## src/rtl/sr_bank_sched_if.sv

```systemverilog
// Requester-side bus of the SR bank scheduler: per-requester request/address/command
// in, one-hot grant/done pulses and a reject flag out.
interface sr_bank_sched_if #(
  parameter int NREQ = 4,
  parameter int AW   = 3
);
  logic [NREQ-1:0]    req;
  logic [NREQ*AW-1:0] req_addr;
  logic [NREQ*2-1:0]  req_cmd;
  logic [NREQ-1:0]    gnt;
  logic [NREQ-1:0]    done;
  logic               err;

  modport master (output req, req_addr, req_cmd, input  gnt, done, err);
  modport slave  (input  req, req_addr, req_cmd, output gnt, done, err);
endinterface

```

## src/rtl/sr_bank_sched.sv

```systemverilog
// Round-robin scheduler driving one-clock s/r pulses into a bank of SR master-slave cells.
// Optional macro SR_BANK_TOGGLE_EN: command 11 toggles the addressed cell instead of being rejected.
module sr_bank_sched #(
  parameter int NREQ     = 4,
  parameter int NBITS    = 8,
  parameter int AW       = 3,
  parameter int HOLD_CYC = 1
) (
  input  logic             clk,
  input  logic             rst,
  sr_bank_sched_if.slave   bus,
  output logic [NBITS-1:0] s,
  output logic [NBITS-1:0] r,
  input  logic [NBITS-1:0] qs
);
  localparam int PW = (NREQ > 1) ? $clog2(NREQ) : 1;

  localparam logic [1:0] CMD_RST = 2'b01;
  localparam logic [1:0] CMD_SET = 2'b10;
  localparam logic [1:0] CMD_TGL = 2'b11;

`ifdef SR_BANK_TOGGLE_EN
  localparam bit TOGGLE_EN = 1'b1;
`else
  localparam bit TOGGLE_EN = 1'b0;
`endif

  typedef enum logic [1:0] {IDLE, DRIVE, HOLD, DONE} state_t;

  state_t          state;
  logic [PW-1:0]   ptr;
  logic [PW-1:0]   winner;
  logic            lat_rej;
  logic [2:0]      hold_cnt;

  logic            pick_valid;
  logic [PW-1:0]   pick_idx;
  logic [AW-1:0]   pick_addr;
  logic [1:0]      pick_cmd;
  logic [NBITS-1:0] pick_sel;
  logic            pick_rej;
  logic [NBITS-1:0] pick_s;
  logic [NBITS-1:0] pick_r;

  // First requesting index at or after ptr, wrapping modulo NREQ.
  always_comb begin
    int idx;
    // NOTE: every always_comb output gets a default first, so no path can infer a latch.
    idx        = 0;
    pick_valid = 1'b0;
    pick_idx   = '0;
    for (int k = 0; k < NREQ; k++) begin
      idx = int'(ptr) + k;
      if (idx >= NREQ) idx = idx - NREQ;
      if (!pick_valid && bus.req[idx]) begin
        pick_valid = 1'b1;
        pick_idx   = PW'(idx);
      end
    end
    pick_addr = bus.req_addr[int'(pick_idx)*AW +: AW];
    pick_cmd  = bus.req_cmd[int'(pick_idx)*2 +: 2];
  end

  // An address with no matching cell decodes to an all-zero select and is rejected.
  always_comb begin
    pick_sel = '0;
    pick_s   = '0;
    pick_r   = '0;
    for (int b = 0; b < NBITS; b++) pick_sel[b] = (pick_addr == AW'(b));
    pick_rej = (pick_sel == '0) || (pick_cmd == CMD_TGL && !TOGGLE_EN);
    if (!pick_rej) begin
      case (pick_cmd)
        CMD_SET: pick_s = pick_sel;
        CMD_RST: pick_r = pick_sel;
        CMD_TGL: if ((qs & pick_sel) != '0) pick_r = pick_sel; else pick_s = pick_sel;
        default: ;
      endcase
    end
  end

  always_ff @(posedge clk or negedge rst) begin
    if (!rst) begin
      state    <= IDLE;
      ptr      <= '0;
      winner   <= '0;
      lat_rej  <= 1'b0;
      hold_cnt <= '0;
      bus.gnt  <= '0;
      bus.done <= '0;
      bus.err  <= 1'b0;
      s        <= '0;
      r        <= '0;
    end else begin
      // NOTE: all registered state uses non-blocking assignment so every register sees pre-edge values.
      case (state)
        IDLE: begin
          if (pick_valid) begin
            winner  <= pick_idx;
            lat_rej <= pick_rej;
            bus.gnt <= NREQ'(1) << pick_idx;
            s       <= pick_s;
            r       <= pick_r;
            state   <= DRIVE;
          end
        end
        DRIVE: begin
          bus.gnt  <= '0;
          s        <= '0;
          r        <= '0;
          ptr      <= (int'(winner) == NREQ - 1) ? '0 : winner + PW'(1);
          hold_cnt <= 3'd1;
          state    <= HOLD;
        end
        HOLD: begin
          if (hold_cnt == 3'(HOLD_CYC)) begin
            bus.done <= NREQ'(1) << winner;
            bus.err  <= lat_rej;
            state    <= DONE;
          end else begin
            hold_cnt <= hold_cnt + 3'd1;
          end
        end
        DONE: begin
          bus.done <= '0;
          bus.err  <= 1'b0;
          state    <= IDLE;
        end
        default: state <= IDLE;
      endcase
    end
  end
endmodule

```

## src/flat_wrapper.sv

```systemverilog
// flat-port wrapper written by rule: the top's interface ports become plain ports
module sr_bank_sched_flat 
#(
  parameter int NREQ     = 4,
  parameter int NBITS    = 8,
  parameter int AW       = 3,
  parameter int HOLD_CYC = 1
)
  (clk, rst, s, r, qs, bus_req, bus_req_addr, bus_req_cmd, bus_gnt, bus_done, bus_err);
  sr_bank_sched_if #(.NREQ(NREQ), .AW(AW)) bus_i ();
  input  logic clk;
  input  logic rst;
  output logic [NBITS-1:0] s;
  output logic [NBITS-1:0] r;
  input  logic [NBITS-1:0] qs;
  input wire logic [$bits(bus_i.req)-1:0] bus_req;
  input wire logic [$bits(bus_i.req_addr)-1:0] bus_req_addr;
  input wire logic [$bits(bus_i.req_cmd)-1:0] bus_req_cmd;
  output wire logic [$bits(bus_i.gnt)-1:0] bus_gnt;
  output wire logic [$bits(bus_i.done)-1:0] bus_done;
  output wire logic [$bits(bus_i.err)-1:0] bus_err;
  assign bus_i.req = bus_req;
  assign bus_i.req_addr = bus_req_addr;
  assign bus_i.req_cmd = bus_req_cmd;
  assign bus_gnt = bus_i.gnt;
  assign bus_done = bus_i.done;
  assign bus_err = bus_i.err;
  sr_bank_sched #(.NREQ(NREQ), .NBITS(NBITS), .AW(AW), .HOLD_CYC(HOLD_CYC)) u_core (.clk(clk), .rst(rst), .bus(bus_i), .s(s), .r(r), .qs(qs));
endmodule
```

## config.mk

```make
export PLATFORM = asap7
export DESIGN_NAME = sr_bank_sched_flat
export DESIGN_NICKNAME = d
export VERILOG_FILES = /design/src/rtl/sr_bank_sched_if.sv /design/src/rtl/sr_bank_sched.sv /design/src/flat_wrapper.sv
export SDC_FILE = /design/constraint.sdc
export NUM_CORES = 1
export LEC_CHECK = 0
export ABC_AREA = 1
export BUFFER_PORTS_ARGS = -buffer_cell BUFx2_ASAP7_75t_R
export CORE_ASPECT_RATIO = 0.8
export CORE_MARGIN = 1
export CORE_UTILIZATION = 62
export CORNER = TC
export CTS_BUF_LIST = BUFx8_ASAP7_75t_R
export DETAILED_ROUTE_END_ITERATION = 6
export HOLD_SLACK_MARGIN = 3.0
export PLACE_DENSITY = 0.89
export SLEW_MARGIN = 20
export SYNTH_ARGS = -nofsm -noshare
export SYNTH_HDL_FRONTEND = slang
export SYNTH_SLANG_ARGS = --single-unit
```

## constraint.sdc

```tcl
# times in ps, capacitances in fF
create_clock -name clk -period 588 [get_ports clk]
set_input_delay 0 -clock clk [delete_from_list [all_inputs] [get_ports clk]]
set_output_delay 0 -clock clk [all_outputs]
set_load 0.5 [all_outputs]
```

==> impl_metrics.toml, run 1 <==
[status]
run_status = "finished clean"

[finish]
drive_gt1_share_pct = 19.75
fillers = 322
nets = 438
antenna_cells = 0
synthToLayoutAreaGrowth_pct = 19.12

[grt]
grt_max_degree = 36
grt_first_pass_wirelength_um = 1232
grt_pass1_vias = 2736
grt_use_total_pct = 9.507
grt-ovfl-total = 0

[critical_path]
path_cells = "BUFx3 -> NAND2x1 -> NAND2x1 -> NAND2x2 -> NAND2x2 -> NOR2x2 -> NAND2x1 -> NAND3x1 -> OAI21x1 -> AOI21x1 -> NAND2x2 -> OAI21x1"
worstPathMaxFanout = 11
slowest_stage = "DFFASRHQNx1"
required_ps = 615
cp-end-kind = "register"
r2r_start = "u_core.ptr[0]"
reg2reg_depth = 12
cp_num_buf_inv = 1
max_stage_delay_ps = 101
crit_type = "register to register"
setup.worst_path.start_class = "register"
arrival_ps = 503
cp_top_family = "simple AND/OR/NAND/NOR gates"
reg2reg_slack_ps = 112
regToRegEndpoint = "u_core.r[6]"

[detailed_routing]
post_drt_wl_per_cell_um = 1.571
drt-total-wl_um = 718
ant_nets = 0
drt_iter0_drc = 77
vias = 2954
wl_m3_um = 346
via_per_inst = 6.464
dr_wl_m4_um = 92
wl_m2_um = 259
routed.top_layer = "M5"
firstDrtPassIters = 4
drc_errors = 0

[timing]
rsz0062_at_grt = "no"
tns_ps = 0
finalHoldViolations = 0
maxSlewHeadroom_pct = 53.48
period_minus_slack_ps = 476.3
finalCritPeriodShare_pct = 81.00
slew_violations = 0
setup-violations-final = 0
fmax_ghz = 2.100
tightest_slew_ps = 148.8
finalClockSkew_ps = 2.085

[clocking]
ctsRootBufferMaster = "BUFx8"
tritoncts = "done"
cts_buffer_depth = 2
cts.sinks = 35
path_clk_slew_ps = 14
clock_latency_ps = 47
cts_max_level = 2
numCtsBuffers = 5

[run]
cap_violations = 0

[floorplanning]
start_util_pct = 63.18
pin_count = 59
die_area_um2 = 99.37
core_area_um2 = 62.17
rows = 26
die_w_um = 10.90
chipHeight_um = 9.118

[place]
place_congestion = 0.5579
dp_hpwl_um = 566.5
portBuffers = 50

[synth]
synth_seq_cells = 35
seq_area_frac_synth_pct = 33.78
ys_warn_count = 1
avgSynthCellArea_um2 = 0.1239
synthCells = 317
ys_types = 29
postSynth.asyncResetShare_pct = 100.0
ys.flop_type = "DFFASRHQNx1"
synth_area_um2 = 39.28

[min_path]
hp-class = "primary input to async pin"
## flip-flops by register name (all words and copies together) (netlist names)
register         cells
u_core.bus.done      4
u_core.bus.err       1
u_core.r             8
u_core.state         2
u_core.bus.gnt       4
u_core.lat_rej       1
u_core.winner        2
u_core.hold_cnt      3
u_core.s             8
u_core.ptr           2
## worst register-to-register path: stages (launching register included)
cell         delay (ps)
DFFASRHQNx1         101
BUFx3                51
NAND2x1              22
NAND2x1              19
NAND2x2              21
NAND2x2              19
NOR2x2               21
NAND2x1              19
NAND3x1              66
OAI21x1              39
AOI21x1              27
NAND2x2              28
OAI21x1              22
## logic make-up (layout without fill, tap and decap cells)
group / count (synthesis) / count (layout) / share of synthesized area [%]
flip-flops: 35 / 35 / 33.78
other: 1 / 35 / 0.1114
buffers and inverters: 72 / 126 / 9.169
AO/OA/AOI/OAI: 103 / 103 / 29.81
AND/OR/NAND/NOR: 105 / 105 / 26.73
XOR/XNOR: 1 / 1 / 0.4083
## worst max path at each step
stage          depth (start not counted)          end     startpoint  slack (ps)
6_report                              12  u_core.r[6]  u_core.ptr[0]         112
4_1_cts                               12  u_core.s[5]  u_core.ptr[0]         118
3_5_place_dp                          12  u_core.s[5]  u_core.ptr[0]         118
2_1_floorplan                         14  u_core.r[0]  u_core.ptr[0]         206
3_3_place_gp                          12  u_core.s[2]  u_core.ptr[0]         122
5_1_grt                               12  u_core.s[5]  u_core.ptr[0]          96
## synth_stat cells (4+ instances only)
| cell type | count | area (µm²) |
|---|---|---|
| INVx1 | 60 | 2.624 |
| NAND2x1 | 47 | 4.112 |
| OAI21x1 | 47 | 5.482 |
| DFFASRHQNx1 | 35 | 13.27 |
| AOI21x1 | 34 | 3.966 |
| NOR2x1 | 28 | 2.449 |
| AO21x1 | 12 | 1.050 |
| NAND3x1 | 10 | 1.604 |
| AND2x2 | 5 | 0.4374 |
| AO32x1 | 5 | 0.5832 |
| BUFx2 | 4 | 0.2916 |
| NAND2x2 | 4 | 0.5832 |
## per-layer routing
layer,GRT usage (%),vias to the layer above
M7,0,-
M6,0,0
M5,2.455,0
M4,2.228,24
M3,18.86,219
M2,22.55,1554
M1,-,1157
## placed cells by master (no fill, tap or decap)
master	synthesis	routed
BUFx8	0	7
INVx4	1	1
INVx1	60	61
AND4x1	1	1
AO22x1	1	1
NOR2x2	3	3
NAND3x1	10	10
OA21x2	2	2
OAI22x1	2	2
INVx2	3	3
BUFx3	1	1
AO21x1	12	12
NAND2x2	4	4
INVx3	1	1
AO32x1	5	5
NAND2x1	47	47
XOR2x2	1	1
TIEHIx1	1	35
NOR3x1	1	1
AOI21x1	34	34
BUFx2	4	52
AND2x2	5	5
NOR2x1	28	28
OAI21x1	47	47
AND5x1	3	3
OR3x1	1	1
DFFASRHQNx1	35	35
AND3x1	2	2
## stage by stage
stage / setup slack (ps) / cells / utilization (%) / area [µm²] / hold WS [ps]
finish: 111.7 / 457 / 75.26 / 46.79 / 8.527
floorplan: 206.4 / 351 / - / 40.77 / -21.16
detailed placement: 117.7 / 447 / 72.98 / 45.37 / 31.19
global placement: 121.6 / 447 / 72.98 / 45.37 / 30.73
CTS: 118.3 / 457 / 75.26 / 46.79 / 11.87
global route: 95.86 / 457 / 75.26 / 46.79 / 12.62
## final cells by class
| class | instances | area, µm² | area share, % |
|---|---|---|---|
| clock buffer | 7 | 1.225 | 2.618 |
| clock inverter | 1 | 0.04374 | 0.09349 |
| inverter | 65 | 2.960 | 6.326 |
| multi-input combinational | 209 | 22.37 | 47.80 |
| sequential | 35 | 13.27 | 28.36 |
| tap | 52 | 1.516 | 3.241 |
| tie | 35 | 1.531 | 3.272 |
| timing repair buffer | 53 | 3.878 | 8.289 |
## repair_timing
item	in CTS	in global routing
gates resized for setup	0	0
hold buffers	2	0
setup buffers	0	0
hold endpoints to repair	35	0
Power of run 1 is not shown: default switching activity piles up to over one toggle a cycle in this logic, so the estimate is an artifact.
==> inputs of run 2 (changes only) <==
--- a/config.mk
+++ b/config.mk
@@ -5,16 +5,16 @@
 export SDC_FILE = /design/constraint.sdc
 export NUM_CORES = 1
 export LEC_CHECK = 0
-export ABC_AREA = 1
+export ABC_AREA = 0
 export BUFFER_PORTS_ARGS = -buffer_cell BUFx2_ASAP7_75t_R
 export CORE_ASPECT_RATIO = 0.8
 export CORE_MARGIN = 1
-export CORE_UTILIZATION = 62
+export CORE_UTILIZATION = 55
 export CORNER = TC
 export CTS_BUF_LIST = BUFx8_ASAP7_75t_R
 export DETAILED_ROUTE_END_ITERATION = 6
 export HOLD_SLACK_MARGIN = 3.0
-export PLACE_DENSITY = 0.89
+export PLACE_DENSITY = 0.83
 export SLEW_MARGIN = 20
 export SYNTH_ARGS = -nofsm -noshare
 export SYNTH_HDL_FRONTEND = slang
==> constraint.sdc (replaced) <==
# times in ps, capacitances in fF
create_clock -name clk -period 460 [get_ports clk]
set_input_delay 0 -clock clk [delete_from_list [all_inputs] [get_ports clk]]
set_output_delay 0 -clock clk [all_outputs]
set_load 0.5 [all_outputs]
==> run 2 against run 1 <==
Sequential share of layout area grew 9.0 points. Non-clock buffer count shrank 1. Critical path type unchanged. First-iteration DRC count shrank 14%. Critical path depth shrank 6. Final cell count shrank 30%. Core utilization shrank 4.1 points.
==> impl_metrics.toml, run 2 <==
[status]
run_status = "finished clean"

[finish]
drive_gt1_share_pct = 34.67
synthToLayoutAreaGrowth_pct = 23.51
postLayoutCoreUtil_pct = 71.14
antenna_cells = 0
layout_common_cells = "BUFx2 (52), INVx1 (37), DFFASRHQNx1 (35), TIEHIx1 (35), AO32x1 (21)"
fillers = 283
final_common_cell = "BUFx2"
biggestRegsByFlops = "u_core.r: 8 flops, u_core.s: 8 flops"
nets = 307

[critical_path]
cp.depth = 6
required_ps = 489
slowest_stage = "DFFASRHQNx1"
worstPathMaxFanout = 11
cp_num_buf_inv = 0
crit_type = "register to register"
arrival_ps = 389
crit_top_cell = "AOI211x1"
cp_top_family = "compound AO/OA/AOI/OAI gates"
max_stage_delay_ps = 74
setup.worst_path.start_class = "register"
reg2reg_depth = 6
cp-end-kind = "register"
reg2reg_slack_ps = 100
path_cells = "NAND2x1 -> OA211x2 -> OAI21x1 -> AOI211x1 -> AOI211x1 -> AO32x1"

[synth]
ys.flop_type = "DFFASRHQNx1"
ys_top_cells_by_area = "DFFASRHQNx1 (46%), AO32x1 (8.5%), OA211x2 (7.7%)"
synth_seq_cells = 35
synthCells = 190
postSynth.asyncResetShare_pct = 100.0
synth_area_um2 = 28.78
ys_warn_count = 1
seq_area_frac_synth_pct = 46.10
netlist.area_leader.share_pct = 46.10
synth-compound-area-share_pct = 36.12
ys_types = 27
yosys.area.top_type = "DFFASRHQNx1"
synthSimpleGateAreaFrac_pct = 8.409
avgSynthCellArea_um2 = 0.1515
yosysMostFrequentCell = "INVx1"
synthXorXnorAreaFrac_pct = 0.5572
synth_common_cells = "INVx1 (36), DFFASRHQNx1 (35), AO32x1 (21), OA211x2 (19), AO21x1 (11)"
synthAdderAreaFrac_pct = 0
synth_comb_area_leader = "compound AO/OA/AOI/OAI gates"

[power_and_ir_drop]
pwr-share-comb_pct = 50.2
switching_share_pct = 42.49
p_sw_w = 0.0001786
internal_power_w = 0.0002417
powerDensity_nw_per_um2 = 11820
irDropWorstVdd_v = 0.004518
clockPowerShare_pct = 16.8
seqPwrFrac_pct = 33.0
p_leak_nw = 22.94

[grt]
grt-ovfl-total = 0
grt_use_total_pct = 8.562
grt_first_pass_wirelength_um = 915
grt_max_degree = 36
grt_pass1_vias = 2043

[floorplanning]
die_w_um = 10.09
pin_count = 59
rows = 23
chipHeight_um = 8.470
core_area_um2 = 49.97
start_util_pct = 57.60
die_area_um2 = 85.44

[timing]
rsz0062_at_grt = "no"
tns_ps = 0
finalHoldViolations = 0
maxSlewHeadroom_pct = 51.61
fmax_ghz = 2.775
setup-violations-final = 0
finalClockSkew_ps = 2.890
tightest_slew_ps = 154.9
finalCritPeriodShare_pct = 78.33
timing.hold.ws_ps = 7.722
slew_violations = 0
period_minus_slack_ps = 360.3

[clocking]
cts_resized = 0
ctsRootBufferMaster = "BUFx8"
clock_latency_ps = 48
cts.sinks = 35
cts_max_level = 2
cts_buffer_depth = 2
path_clk_slew_ps = 17
tritoncts = "done"
numCtsBuffers = 5

[run]
cap_violations = 0

[place]
portBuffers = 50
dp_hpwl_um = 438.7
place_congestion = 0.5145

[detailed_routing]
firstDrtPassIters = 2
ant_nets = 0
drt-total-wl_um = 564
vias = 2215
drc_errors = 0
post_drt_wl_per_cell_um = 1.763
via_per_inst = 6.922
drt_iter0_drc = 66

[min_path]
hp-class = "primary input to register"
min_path_cells = 4
-- run 2: worst paths after layout --
check                                         from            endpoint
worst max-delay path                 u_core.ptr[0]         u_core.s[7]
worst min-delay path                bus_req_cmd[5]      u_core.lat_rej
worst max register to register       u_core.ptr[0]         u_core.s[7]
worst min register to register  u_core.bus.done[2]  u_core.bus.done[2]
max in group asynchronous                      rst   u_core.bus.gnt[0]
min in group asynchronous                      rst         u_core.s[4]
-- run 2: layout make-up --
class	count	area, µm²	area share [%]
inverters	36	1.575	4.430
multi-input cells	108	12.98	36.51
repair buffers	52	3.791	10.66
well taps	46	1.341	3.774
flip-flops and latches	35	13.27	37.33
clock buffers	5	0.8748	2.461
tie cells	35	1.531	4.307
clock inverters	3	0.1895	0.5332
-- run 2: worst min-delay path, cell delays in order --
cell,delay (ps)
BUFx2,16
AOI211x1,21
NOR2x1,14
AO31x2,20
-- run 2: routing by layer --
layer  vias to the layer above  global-route usage, %  wire length [µm]
M1                         826                      -                 -
M2                        1188                  19.43               191
M3                         173                  16.22               273
M4                          28                  3.983                80
M5                           0                  2.442                19
M6                           0                      0                 0
M7                           -                      0                 0
-- run 2: power by group through the flow --
stage               sequential [W]  combinational [W]  clock [W]
finish                    0.000138           0.000211  0.0000706
global route              0.000141           0.000223  0.0000736
CTS                       0.000138           0.000211  0.0000711
detailed placement        0.000140           0.000211          0
global placement          0.000139           0.000208          0
floorplan                 0.000129           0.000188          0
-- run 2: per-stage QoR --
stage / std cells / instance area, µm² / power [W] / worst slack, ps
global placement: 310 / 34.34 / 0.0003467 / 104.4
floorplan: 224 / 30.27 / 0.0003174 / 153.6
global route: 320 / 35.55 / 0.0004376 / 85.88
finish: 320 / 35.55 / 0.0004203 / 99.66
CTS: 320 / 35.55 / 0.0004207 / 102.0
detailed placement: 310 / 34.34 / 0.0003506 / 98.13
-- run 2: cells by family (layout without fill, tap and decap cells) --
logic type | count (synthesis) | in the layout
XOR/XNOR | 1 | 1
buffers and inverters | 46 | 96
AND/OR/NAND/NOR | 26 | 26
AO/OA/AOI/OAI | 81 | 81
other | 1 | 35
flip-flops | 35 | 35
-- run 2: timing repair --
action,in CTS,in global routing
endpoints found under the hold margin,35,0
hold buffers,2,0
setup buffers,0,0
(Power assumes the default switching activity.)
==> inputs of run 3 (changes only) <==
--- a/config.mk
+++ b/config.mk
@@ -5,16 +5,16 @@
 export SDC_FILE = /design/constraint.sdc
 export NUM_CORES = 1
 export LEC_CHECK = 0
-export ABC_AREA = 0
+export ABC_AREA = 1
 export BUFFER_PORTS_ARGS = -buffer_cell BUFx2_ASAP7_75t_R
 export CORE_ASPECT_RATIO = 0.8
 export CORE_MARGIN = 1
-export CORE_UTILIZATION = 55
+export CORE_UTILIZATION = 58
 export CORNER = TC
 export CTS_BUF_LIST = BUFx8_ASAP7_75t_R
 export DETAILED_ROUTE_END_ITERATION = 6
 export HOLD_SLACK_MARGIN = 3.0
-export PLACE_DENSITY = 0.83
+export PLACE_DENSITY = 0.84
 export SLEW_MARGIN = 20
 export SYNTH_ARGS = -nofsm -noshare
 export SYNTH_HDL_FRONTEND = slang
==> constraint.sdc (replaced) <==
# times in ps, capacitances in fF
create_clock -name clk -period 360 [get_ports clk]
set_input_delay 0 -clock clk [delete_from_list [all_inputs] [get_ports clk]]
set_output_delay 0 -clock clk [all_outputs]
set_load 0.5 [all_outputs]
==> run 3 against run 2 <==
The flow now finishes with violations (negative setup slack). Final cell count grew 57%. Sequential share of layout area fell by 11 points. Clock skew down 0.81 ps. Global-route usage is 0.98 points higher.
==> impl_metrics.toml, run 3 (synthesized netlist as in run 1, its figures left out) <==
[grt]
grt_pass1_vias = 2915
grt_use_total_pct = 9.544
grt-ovfl-total = 0
grt_max_degree = 36
grt_first_pass_wirelength_um = 1314

[timing]
tightest_slew_ps = 153.0
rsz0062_at_grt = "yes"
fmax_ghz = 2.609
finalClockSkew_ps = 2.083
finalCritPeriodShare_pct = 106.5
timing.hold.ws_ps = 10.61
setup_ws_ps = -23.25
finalHoldViolations = 0
maxSlewHeadroom_pct = 52.20
slew_violations = 0
setup-violations-final = 16
period_minus_slack_ps = 383.2

[finish]
nets = 482
drive_gt1_share_pct = 29.40
fillers = 339
layout_common_cells = "INVx1 (62), BUFx2 (52), OAI21x1 (47)"
final_common_cell = "INVx1"
synthToLayoutAreaGrowth_pct = 30.44
antenna_cells = 0
biggestRegsByFlops = "u_core.r: 8 flops, u_core.s: 8 flops"

[detailed_routing]
via_per_inst = 6.220
post_drt_wl_per_cell_um = 1.529
drc_errors = 0
vias = 3116
ant_nets = 0
firstDrtPassIters = 3
drt-total-wl_um = 766
drt_iter0_drc = 63

[clocking]
cts_max_level = 2
cts_buffer_depth = 2
clock_latency_ps = 47
path_clk_slew_ps = 14
cts.sinks = 35
tritoncts = "done"
ctsRootBufferMaster = "BUFx8"
numCtsBuffers = 5

[status]
run_status = "complete, but fails checks"
violations = "negative setup slack"

[floorplanning]
pin_count = 59
die_area_um2 = 104.8
chipHeight_um = 9.360
start_util_pct = 61.31
core_area_um2 = 64.06
rows = 26
die_w_um = 11.20

[critical_path]
required_ps = 387
cp-end-kind = "register"
reg2reg_depth = 13
regToRegEndpoint = "u_core.r[4]"
reg2reg_slack_ps = -23
r2r_start = "u_core.ptr[0]"
setup.worst_path.start_class = "register"
arrival_ps = 410
crit_type = "register to register"
worstPathMaxFanout = 9

[run]
cap_violations = 0

[place]
dp_hpwl_um = 638.8
portBuffers = 50
place_congestion = 0.5449

[min_path]
hp-class = "primary input to async pin"
## run 3: cell types whose count changed in the layout (fill, tap and decap cells not counted), sizes merged, moves of 6 or more
cell	delta
OA211	-19
NAND2	+45
INV	+29
OAI21	+39
AO32	-16
AOI211	-8
AO211	-6
AOI21	+34
NAND3	+10
BUF	+44
NOR2	+25
## run 3: final cells by class
class | instances | area, µm² | area share (%)
tie | 35 | 1.531 | 2.988
sequential | 35 | 13.27 | 25.90
multi-input combinational | 210 | 23.04 | 44.96
timing repair buffer | 96 | 7.873 | 15.37
tap | 52 | 1.516 | 2.960
clock inverter | 3 | 0.1458 | 0.2846
inverter | 65 | 2.989 | 5.834
clock buffer | 5 | 0.8748 | 1.707
## run 3: repair_timing
item / in CTS / in global routing
pin swaps: 6 / 7
hold buffers: 2 / 0
setup endpoints to repair: 17 / 19
cloned: 1 / 0
hold endpoints to repair: 35 / 0
setup buffers: 4 / 0
gates resized for setup: 3 / 1
## run 3: through the flow
stage	setup TNS, ps	utilization [%]	cells	instance area [µm²]	setup slack (ps)
after global routing	-525.5	79.97	501	51.23	-34.54
final	-332.8	79.97	501	51.23	-23.25
after floorplan	-219.9	-	351	41.26	-18.03
after detailed placement	-546.8	77.17	486	49.44	-37.50
after CTS	-305.6	79.95	501	51.22	-21.02
after global placement	-412.6	77.17	486	49.44	-29.82
## run 3: worst max-delay path: stages, from the launching register on
cell and delay, ps:
DFFASRHQNx1 61, BUFx6f 27, XOR2x2 45, INVx2 16, NAND2x2 17, NAND2x2 16
NOR2x2 23, OAI21x1 32, BUFx3 33, AOI21x1 14, OAI21x1 15, NAND2x2 24
NAND3x1 19, OAI21x1 16
## run 3: worst max-delay path by stage
stage               slack (ps)           to  cells past startpoint           from
floorplan                  -18  u_core.r[0]                     12  u_core.ptr[0]
CTS                        -21  u_core.s[7]                     13  u_core.ptr[0]
finish                     -23  u_core.r[4]                     13  u_core.ptr[0]
detailed placement         -38  u_core.r[3]                     12  u_core.ptr[0]
global route               -35  u_core.r[4]                     14  u_core.ptr[0]
global placement           -30  u_core.r[3]                     12  u_core.ptr[0]
## run 3: per-layer routing
metal	up-vias	wire, µm	track usage [%]
M7	-	0	0
M6	0	0	0
M5	0	25	2.865
M4	24	89	2.259
M3	201	360	17.65
M2	1644	291	23.95
M1	1247	-	-
Power of run 3 is left out for the same reason.
